<file path="src/rtl/wb_arb_pkg.sv">
// Shared types and sizing helpers for the Wishbone round-robin arbiter.
package wb_arb_pkg;

  typedef enum logic [1:0] {
    ARB_IDLE  = 2'd0,
    ARB_OWNED = 2'd1,
    ARB_ABORT = 2'd2
  } arb_state_e;

  // Bits needed to hold every value from 0 up to and including max_val.
  function automatic int cnt_width(input int max_val);
    return (max_val < 1) ? 1 : $clog2(max_val + 1);
  endfunction

endpackage

</file>
<file path="src/rtl/rr_priority_picker.sv">
// Combinational round-robin picker: one-hot winner among req, searched
// starting one position past last_ptr and wrapping around.
module rr_priority_picker #(
  parameter int NUM_REQ = 2,
  parameter int PTR_W   = (NUM_REQ > 1) ? $clog2(NUM_REQ) : 1
) (
  input  logic [NUM_REQ-1:0] req,
  input  logic [PTR_W-1:0]   last_ptr,
  output logic [NUM_REQ-1:0] gnt
);

  // Walk the ring from last_ptr+1; the first active request wins.
  always_comb begin
    logic found;
    gnt   = '0;
    found = 1'b0;
    for (int i = 1; i <= NUM_REQ; i++) begin
      for (int j = 0; j < NUM_REQ; j++) begin
        if (!found && req[j] && (j == ((int'(last_ptr) + i) % NUM_REQ))) begin
          gnt[j] = 1'b1;
          found  = 1'b1;
        end
      end
    end
  end

endmodule

</file>
<file path="src/rtl/wb_rr_arbiter.sv">
// Round-robin arbiter letting several pipelined Wishbone masters share one
// subordinate. A master keeps the bus until it drops cyc; a stuck transfer
// is aborted with err after TIMEOUT_CYCLES ack-less cycles.
//
//   state     | meaning
//   ----------+-----------------------------------------------------------
//   ARB_IDLE  | no owner; bus quiet; picks next owner when any cyc is high
//   ARB_OWNED | grant held; owner's request routed to the subordinate
//   ARB_ABORT | one cycle: bus dropped, err pulsed to the owner
module wb_rr_arbiter
  import wb_arb_pkg::*;
#(
  parameter int NUM_MASTERS         = 2,
  parameter int WB_ADDRESS_WIDTH    = 32,
  parameter int WB_DATA_WIDTH       = 32,
  parameter int WB_DATA_GRANULARITY = 8,
  parameter int WB_SEL_WIDTH        = WB_DATA_WIDTH / WB_DATA_GRANULARITY,
  parameter int MAX_OUTSTANDING     = 8,
  parameter int TIMEOUT_CYCLES      = 255
) (
  input  logic                                    i_wb_clk,
  input  logic                                    i_wb_rst,
  input  logic [NUM_MASTERS-1:0]                  i_m_cyc,
  input  logic [NUM_MASTERS-1:0]                  i_m_stb,
  input  logic [NUM_MASTERS-1:0]                  i_m_we,
  input  logic [NUM_MASTERS*WB_ADDRESS_WIDTH-1:0] i_m_addr,
  input  logic [NUM_MASTERS*WB_DATA_WIDTH-1:0]    i_m_dat,
  input  logic [NUM_MASTERS*WB_SEL_WIDTH-1:0]     i_m_sel,
  output logic [WB_DATA_WIDTH-1:0]                o_m_dat,
  output logic [NUM_MASTERS-1:0]                  o_m_ack,
  output logic [NUM_MASTERS-1:0]                  o_m_stall,
  output logic [NUM_MASTERS-1:0]                  o_m_err,
  output logic                                    o_s_cyc,
  output logic                                    o_s_stb,
  output logic                                    o_s_we,
  output logic [WB_ADDRESS_WIDTH-1:0]             o_s_addr,
  output logic [WB_DATA_WIDTH-1:0]                o_s_dat,
  output logic [WB_SEL_WIDTH-1:0]                 o_s_sel,
  input  logic [WB_DATA_WIDTH-1:0]                i_s_dat,
  input  logic                                    i_s_ack,
  input  logic                                    i_s_stall,
  output logic [NUM_MASTERS-1:0]                  o_grant
);

  localparam int IDX_W = $clog2(NUM_MASTERS);
  localparam int OUT_W = cnt_width(MAX_OUTSTANDING);
  localparam int TO_W  = cnt_width(TIMEOUT_CYCLES);
  localparam logic [OUT_W-1:0] OUT_MAX = OUT_W'(MAX_OUTSTANDING);
  localparam logic [TO_W-1:0]  TO_MAX  = TO_W'(TIMEOUT_CYCLES);

  arb_state_e             state_q, state_d;
  logic [NUM_MASTERS-1:0] grant_q, grant_d;
  logic [IDX_W-1:0]       owner_q, owner_d;
  logic [IDX_W-1:0]       last_owner_q, last_owner_d;
  logic [OUT_W-1:0]       outstanding_q, outstanding_d;
  logic [TO_W-1:0]        timeout_q, timeout_d;

  logic [NUM_MASTERS-1:0] pick;
  logic [IDX_W-1:0]       pick_idx;
  logic                   own_cyc;
  logic                   own_stb;
  logic                   limit;
  logic                   fwd_ack;
  logic                   accept;

  rr_priority_picker #(
    .NUM_REQ (NUM_MASTERS),
    .PTR_W   (IDX_W)
  ) u_picker (
    .req      (i_m_cyc),
    .last_ptr (last_owner_q),
    .gnt      (pick)
  );

  // Convert the one-hot pick into an index for the owner register.
  always_comb begin
    pick_idx = '0;
    for (int k = 0; k < NUM_MASTERS; k++) begin
      if (pick[k]) pick_idx = IDX_W'(k);
    end
  end

  // Route the owner's slice of the request bus toward the subordinate.
  always_comb begin
    own_cyc  = 1'b0;
    own_stb  = 1'b0;
    o_s_we   = 1'b0;
    o_s_addr = '0;
    o_s_dat  = '0;
    o_s_sel  = '0;
    for (int k = 0; k < NUM_MASTERS; k++) begin
      if (owner_q == IDX_W'(k)) begin
        own_cyc  = i_m_cyc[k];
        own_stb  = i_m_stb[k];
        o_s_we   = i_m_we[k];
        o_s_addr = i_m_addr[k*WB_ADDRESS_WIDTH +: WB_ADDRESS_WIDTH];
        o_s_dat  = i_m_dat[k*WB_DATA_WIDTH +: WB_DATA_WIDTH];
        o_s_sel  = i_m_sel[k*WB_SEL_WIDTH +: WB_SEL_WIDTH];
      end
    end
  end

  // Bus qualifiers and per-master responses; only the granted master sees acks.
  always_comb begin
    limit     = (outstanding_q == OUT_MAX);
    fwd_ack   = 1'b0;
    o_s_cyc   = 1'b0;
    o_s_stb   = 1'b0;
    o_m_ack   = '0;
    o_m_err   = '0;
    o_m_stall = '1;
    if (state_q == ARB_OWNED) begin
      o_s_cyc   = own_cyc;
      o_s_stb   = own_cyc & own_stb & ~limit;
      fwd_ack   = i_s_ack & (outstanding_q != '0);
      o_m_ack   = grant_q & {NUM_MASTERS{fwd_ack}};
      o_m_stall = ~grant_q | {NUM_MASTERS{i_s_stall | limit}};
    end else if (state_q == ARB_ABORT) begin
      o_m_err = grant_q;
    end
  end

  assign accept  = o_s_stb & ~i_s_stall;
  assign o_m_dat = i_s_dat;
  assign o_grant = grant_q;

  // Ownership FSM with outstanding-transfer and ack-timeout tracking.
  always_comb begin
    state_d       = state_q;
    grant_d       = grant_q;
    owner_d       = owner_q;
    last_owner_d  = last_owner_q;
    outstanding_d = outstanding_q;
    timeout_d     = '0;
    case (state_q)
      ARB_IDLE: begin
        if (|i_m_cyc) begin
          state_d = ARB_OWNED;
          grant_d = pick;
          owner_d = pick_idx;
        end
      end
      ARB_OWNED: begin
        if (!own_cyc) begin
          state_d       = ARB_IDLE;
          grant_d       = '0;
          last_owner_d  = owner_q;
          outstanding_d = '0;
        end else begin
          if (accept && !fwd_ack) outstanding_d = outstanding_q + 1'b1;
          else if (!accept && fwd_ack) outstanding_d = outstanding_q - 1'b1;
          if ((outstanding_q != '0) && !fwd_ack) timeout_d = timeout_q + 1'b1;
          if (timeout_d == TO_MAX) begin
            state_d       = ARB_ABORT;
            outstanding_d = '0;
            timeout_d     = '0;
          end
        end
      end
      ARB_ABORT: begin
        state_d       = ARB_IDLE;
        grant_d       = '0;
        last_owner_d  = owner_q;
        outstanding_d = '0;
      end
      default: begin
        state_d       = ARB_IDLE;
        grant_d       = '0;
        outstanding_d = '0;
      end
    endcase
  end

  // State registers; reset leaves master 0 first in line.
  always_ff @(posedge i_wb_clk or posedge i_wb_rst) begin
    if (i_wb_rst) begin
      state_q       <= ARB_IDLE;
      grant_q       <= '0;
      owner_q       <= '0;
      last_owner_q  <= IDX_W'(NUM_MASTERS - 1);
      outstanding_q <= '0;
      timeout_q     <= '0;
    end else begin
      state_q       <= state_d;
      grant_q       <= grant_d;
      owner_q       <= owner_d;
      last_owner_q  <= last_owner_d;
      outstanding_q <= outstanding_d;
      timeout_q     <= timeout_d;
    end
  end

endmodule
</file>
<file path="config.mk">
export PLATFORM = asap7
export DESIGN_NAME = wb_rr_arbiter
export DESIGN_NICKNAME = d
export VERILOG_FILES = /design/src/rtl/wb_arb_pkg.sv /design/src/rtl/rr_priority_picker.sv /design/src/rtl/wb_rr_arbiter.sv
export SDC_FILE = /design/constraint.sdc
export NUM_CORES = 1
export LEC_CHECK = 0
export BUFFER_PORTS_ARGS = -buffer_cell BUFx2_ASAP7_75t_R
export CAP_MARGIN = 20
export CORE_MARGIN = 1.5
export CORE_UTILIZATION = 37
export CORNER = WC
export DETAILED_ROUTE_END_ITERATION = 7
export GPL_TIMING_DRIVEN = 0
export PLACE_DENSITY = 0.86
export SLEW_MARGIN = 20
export SYNTH_ARGS = -nofsm -noshare
export SYNTH_HDL_FRONTEND = slang
export SYNTH_SLANG_ARGS = --single-unit
</file>
<file path="constraint.sdc">
# times in ps, capacitances in fF
create_clock -name i_wb_clk -period 510 [get_ports i_wb_clk]
set_input_delay 76.5 -clock i_wb_clk [delete_from_list [all_inputs] [get_ports i_wb_clk]]
set_output_delay 76.5 -clock i_wb_clk [all_outputs]
set_load 1 [all_outputs]
</file>
==> run_summary.xml <==
<?xml version="1.0" encoding="UTF-8"?>
<metrics>
  <group name="power">
    <metric name="static-leakage-power" unit="nW">640</metric>
    <metric name="total_power" unit="mW">0.384</metric>
    <metric name="max-vdd-ir-drop" unit="mV">2.19</metric>
    <metric name="pwr_density_cell" unit="nW/um^2">7030</metric>
  </group>
  <group name="place">
    <metric name="placed_cells" unit="">657</metric>
    <metric name="dp_wirelength" unit="um">1390</metric>
    <metric name="io_buffers" unit="">256</metric>
    <metric name="routabilityCongestion" unit="">0.548</metric>
  </group>
  <group name="critical_path">
    <metric name="cp_max_fo" unit="">8</metric>
    <metric name="worst-endpoint-arrival" unit="ps">549</metric>
    <metric name="path_depth" unit="">7</metric>
    <metric name="path_common_cell" unit="">OA211x2</metric>
    <metric name="crit_buf_inv" unit="">1</metric>
    <metric name="worstSetupEndpointType" unit="">flop</metric>
    <metric name="setup.worst_path.end" unit="">outstanding_q[2]</metric>
    <metric name="critPathSlowestCell" unit="">DFFASRHQNx1</metric>
    <metric name="path_delay_family" unit="">simple AND/OR/NAND/NOR gates</metric>
    <metric name="worst_path_largest_cell_delay" unit="ps">120</metric>
    <metric name="reg2regPathDepth" unit="">7</metric>
    <metric name="worstPathRequired" unit="ps">573</metric>
    <metric name="startpoint_of_the_most_critical_setup_path" unit="">timeout_q[4]</metric>
    <metric name="critical_path.cell_chain" unit="">OR4x1, OR5x1, OA211x2, BUFx6f, AND2x4, OA211x2, AO221x1</metric>
    <metric name="r2r_setup_slack" unit="ps">25</metric>
    <metric name="start_kind" unit="">flop</metric>
    <metric name="reg2reg_to" unit="">outstanding_q[2]</metric>
    <metric name="path_class" unit="">flop to flop</metric>
    <metric name="critical_path.reg2reg.startpoint" unit="">timeout_q[4]</metric>
  </group>
  <group name="logic_synthesis">
    <metric name="synth_fa_ha_area_share" unit="%">0</metric>
    <metric name="synth_comb_area_leader" unit="">simple AND/OR/NAND/NOR gates</metric>
    <metric name="share_of_the_synthesized_area_in_compound_gates_ao_oa_aoi_oai" unit="%">27.0</metric>
    <metric name="yosys_reg_bits" unit="">18</metric>
    <metric name="post_synth_and_or_nand_nor_area_fraction" unit="%">36.1</metric>
    <metric name="synth-xor-area-share" unit="%">1.96</metric>
    <metric name="synth_sequential_area_ratio" unit="%">20.9</metric>
    <metric name="postSynthAreaPerCell" unit="um^2">0.103</metric>
    <metric name="synth_cell_type_count" unit="">29</metric>
    <metric name="post_synth_inst_count" unit="">316</metric>
    <metric name="number_of_warnings_issued_by_yosys" unit="">1</metric>
    <metric name="syn-cell-area" unit="um^2">32.7</metric>
  </group>
  <group name="clock_network">
    <metric name="cts_max_path_buffers" unit="">2</metric>
    <metric name="tritoncts" unit="">done</metric>
    <metric name="h_tree_lvl_count" unit="">1</metric>
    <metric name="cts_made_buffers" unit="">3</metric>
    <metric name="cts.root.buffer_cell" unit="">BUFx2</metric>
    <metric name="cts.hold.buffers_added" unit="">0</metric>
    <metric name="post_cts_resized" unit="">0</metric>
    <metric name="clk_pin_slew_worst_paths" unit="ps">49</metric>
    <metric name="setup_bufs_post_cts" unit="">0</metric>
    <metric name="cts_sinks" unit="">18</metric>
    <metric name="insertion_delay" unit="ps">67</metric>
  </group>
  <group name="drt">
    <metric name="vias" unit="">4095</metric>
    <metric name="remaining_drc_errors" unit="">0</metric>
    <metric name="drt_pre_antenna_iters" unit="">2</metric>
    <metric name="drt_wl_total" unit="um">1520</metric>
    <metric name="route.detailed.vias_per_inst" unit="">6.18</metric>
    <metric name="post_drt_wl_per_cell" unit="um">2.29</metric>
    <metric name="drt_first_iter_violations" unit="">41</metric>
    <metric name="drt.antenna.violating_nets" unit="">0</metric>
  </group>
  <group name="timing">
    <metric name="fmax" unit="MHz">2060</metric>
    <metric name="post-route-period-util" unit="%">95.1</metric>
    <metric name="worst_slew_margin_rel" unit="%">73.8</metric>
    <metric name="timing.hold.ws" unit="ps">10.1</metric>
    <metric name="report.final.hold_viol_count" unit="">0</metric>
    <metric name="fin_setup_tns" unit="ps">0</metric>
    <metric name="rsz0062_at_grt" unit="">no</metric>
    <metric name="worstMarginPinSlew" unit="ps">84.0</metric>
    <metric name="slew_violations" unit="">0</metric>
    <metric name="finalSetupViolations" unit="">0</metric>
    <metric name="finalCriticalPeriod" unit="ps">485</metric>
    <metric name="clock_skew" unit="ps">6.81</metric>
  </group>
  <group name="die">
    <metric name="placeableCoreArea" unit="um^2">85.8</metric>
    <metric name="die_w" unit="um">12.4</metric>
    <metric name="pin_count" unit="">289</metric>
    <metric name="fp.dieArea" unit="um^2">154</metric>
    <metric name="die_h" unit="um">12.4</metric>
    <metric name="rows" unit="">34</metric>
    <metric name="initial_utilization" unit="%">38.1</metric>
  </group>
  <group name="global_route">
    <metric name="overflow" unit="">0</metric>
    <metric name="first_global_vias" unit="">3973</metric>
    <metric name="grt_max_degree" unit="">19</metric>
    <metric name="global_router_s_overall_resource_usage" unit="%">11.2</metric>
    <metric name="global_route_wire_length_before_repair" unit="um">2170</metric>
  </group>
  <group name="final_layout">
    <metric name="area_growth_syn_to_layout" unit="%">67.3</metric>
    <metric name="layout.nets" unit="">774</metric>
    <metric name="drive_above_1_share" unit="%">69.2</metric>
    <metric name="antenna_cells_inserted" unit="">0</metric>
    <metric name="count_of_placed_standard_cells_in_the_final_layout_fillers_left_out" unit="">663</metric>
    <metric name="fin_util" unit="%">63.7</metric>
  </group>
  <group name="run">
    <metric name="max_cap_viol_count" unit="">0</metric>
  </group>
  <group name="run_status">
    <metric name="outcome" unit="">complete, no violations</metric>
  </group>
  <group name="hold_path">
    <metric name="worst_hold_path_type" unit="">input port to async pin</metric>
  </group>
</metrics>
## cells in the mapped netlist
master	count	share of area, %
AND2x2	82	22
AO221x1	3	1.3
NAND3x1	1	0.49
AO32x1	3	1.1
OR2x2	6	1.6
BUFx2	50	11
AND5x1	1	0.36
AO22x1	1	0.40
AOI21x1	1	0.36
AND2x4	1	0.45
INVx1	17	2.3
NOR2x1	4	1.1
OR5x1	1	0.36
AND3x1	13	3.5
AO21x1	77	21
TIEHIx1	1	0.13
XNOR2x2	1	0.49
OA211x2	4	1.4
OAI22x1	1	0.45
NOR3x1	1	0.49
NAND2x1	11	2.9
OR4x1	2	0.62
OA21x2	2	0.62
BUFx6f	1	0.45
XOR2x2	3	1.5
DFFASRHQNx1	18	21
OAI21x1	2	0.71
AND4x1	4	1.2
OR3x1	4	1.1
## stage by stage
stage,area [um^2],worst slack (ps)
final,54.7,24.8
after global routing,54.7,7.75
after CTS,54.5,24.2
after detailed placement,54.1,30.8
after global placement,54.1,33.6
after floorplan,33.4,49.6
## cells by family (layout without fill, tap and decap cells)
logic type | count (synthesis) | in the layout
and+or+nand+nor | 131 | 131
AOI/OAI and AO/OA | 94 | 94
buffers and inverters | 68 | 330
DFF | 18 | 18
xor gates and xnor gates | 4 | 4
other | 1 | 18
## layout by cell type, fill, tap and decap left out, types with 2 or more instances in the layout
cell type and instances:
BUFx2 309, AND2x2 82, AO21x1 77, DFFASRHQNx1 18, TIEHIx1 18, INVx1 17
AND3x1 13, NAND2x1 11, OR2x2 6, OA211x2 4, AND4x1 4, OR3x1 4
NOR2x1 4, AO32x1 3, XOR2x2 3, AO221x1 3, OR4x1 2, OAI21x1 2
OA21x2 2
## power breakdown
| part | internal [mW] | switching (mW) | total [mW] |
|---|---|---|---|
| sequential | 0.0348 | 0.00837 | 0.0432 |
| clock | 0.00987 | 0.00985 | 0.0197 |
| combinational | 0.179 | 0.141 | 0.322 |
| total | 0.224 | 0.160 | 0.384 |
## worst min path at each step
stage,from,to
6_report,i_wb_rst,outstanding_q[3]
5_1_grt,i_wb_rst,state_q[1]
4_1_cts,i_m_cyc[1],owner_q
3_5_place_dp,timeout_q[6],timeout_q[6]
3_3_place_gp,timeout_q[6],timeout_q[6]
2_1_floorplan,i_m_cyc[1],owner_q
## layout make-up
cell class	count	area, um^2
clock buffer	4	0.394
timing repair buffer	258	18.9
tie	18	0.787
inverter	17	0.744
tap	68	1.98
sequential	18	6.82
multi-input combinational	229	21.3
buffer	51	3.79
fill	515	31.1
## routing by layer
layer	GRT usage, %	wire [um]
M7	0	0
M6	0	0
M5	5.36	189
M4	7.15	274
M3	22.7	638
M2	20.0	416
## registers in the layout (all words and copies together), names as in the netlist
register / flops
owner_q: 1
last_owner_q: 1
o_grant: 2
outstanding_q: 4
state_q: 2
timeout_q: 8
(Power assumes the default switching activity.)
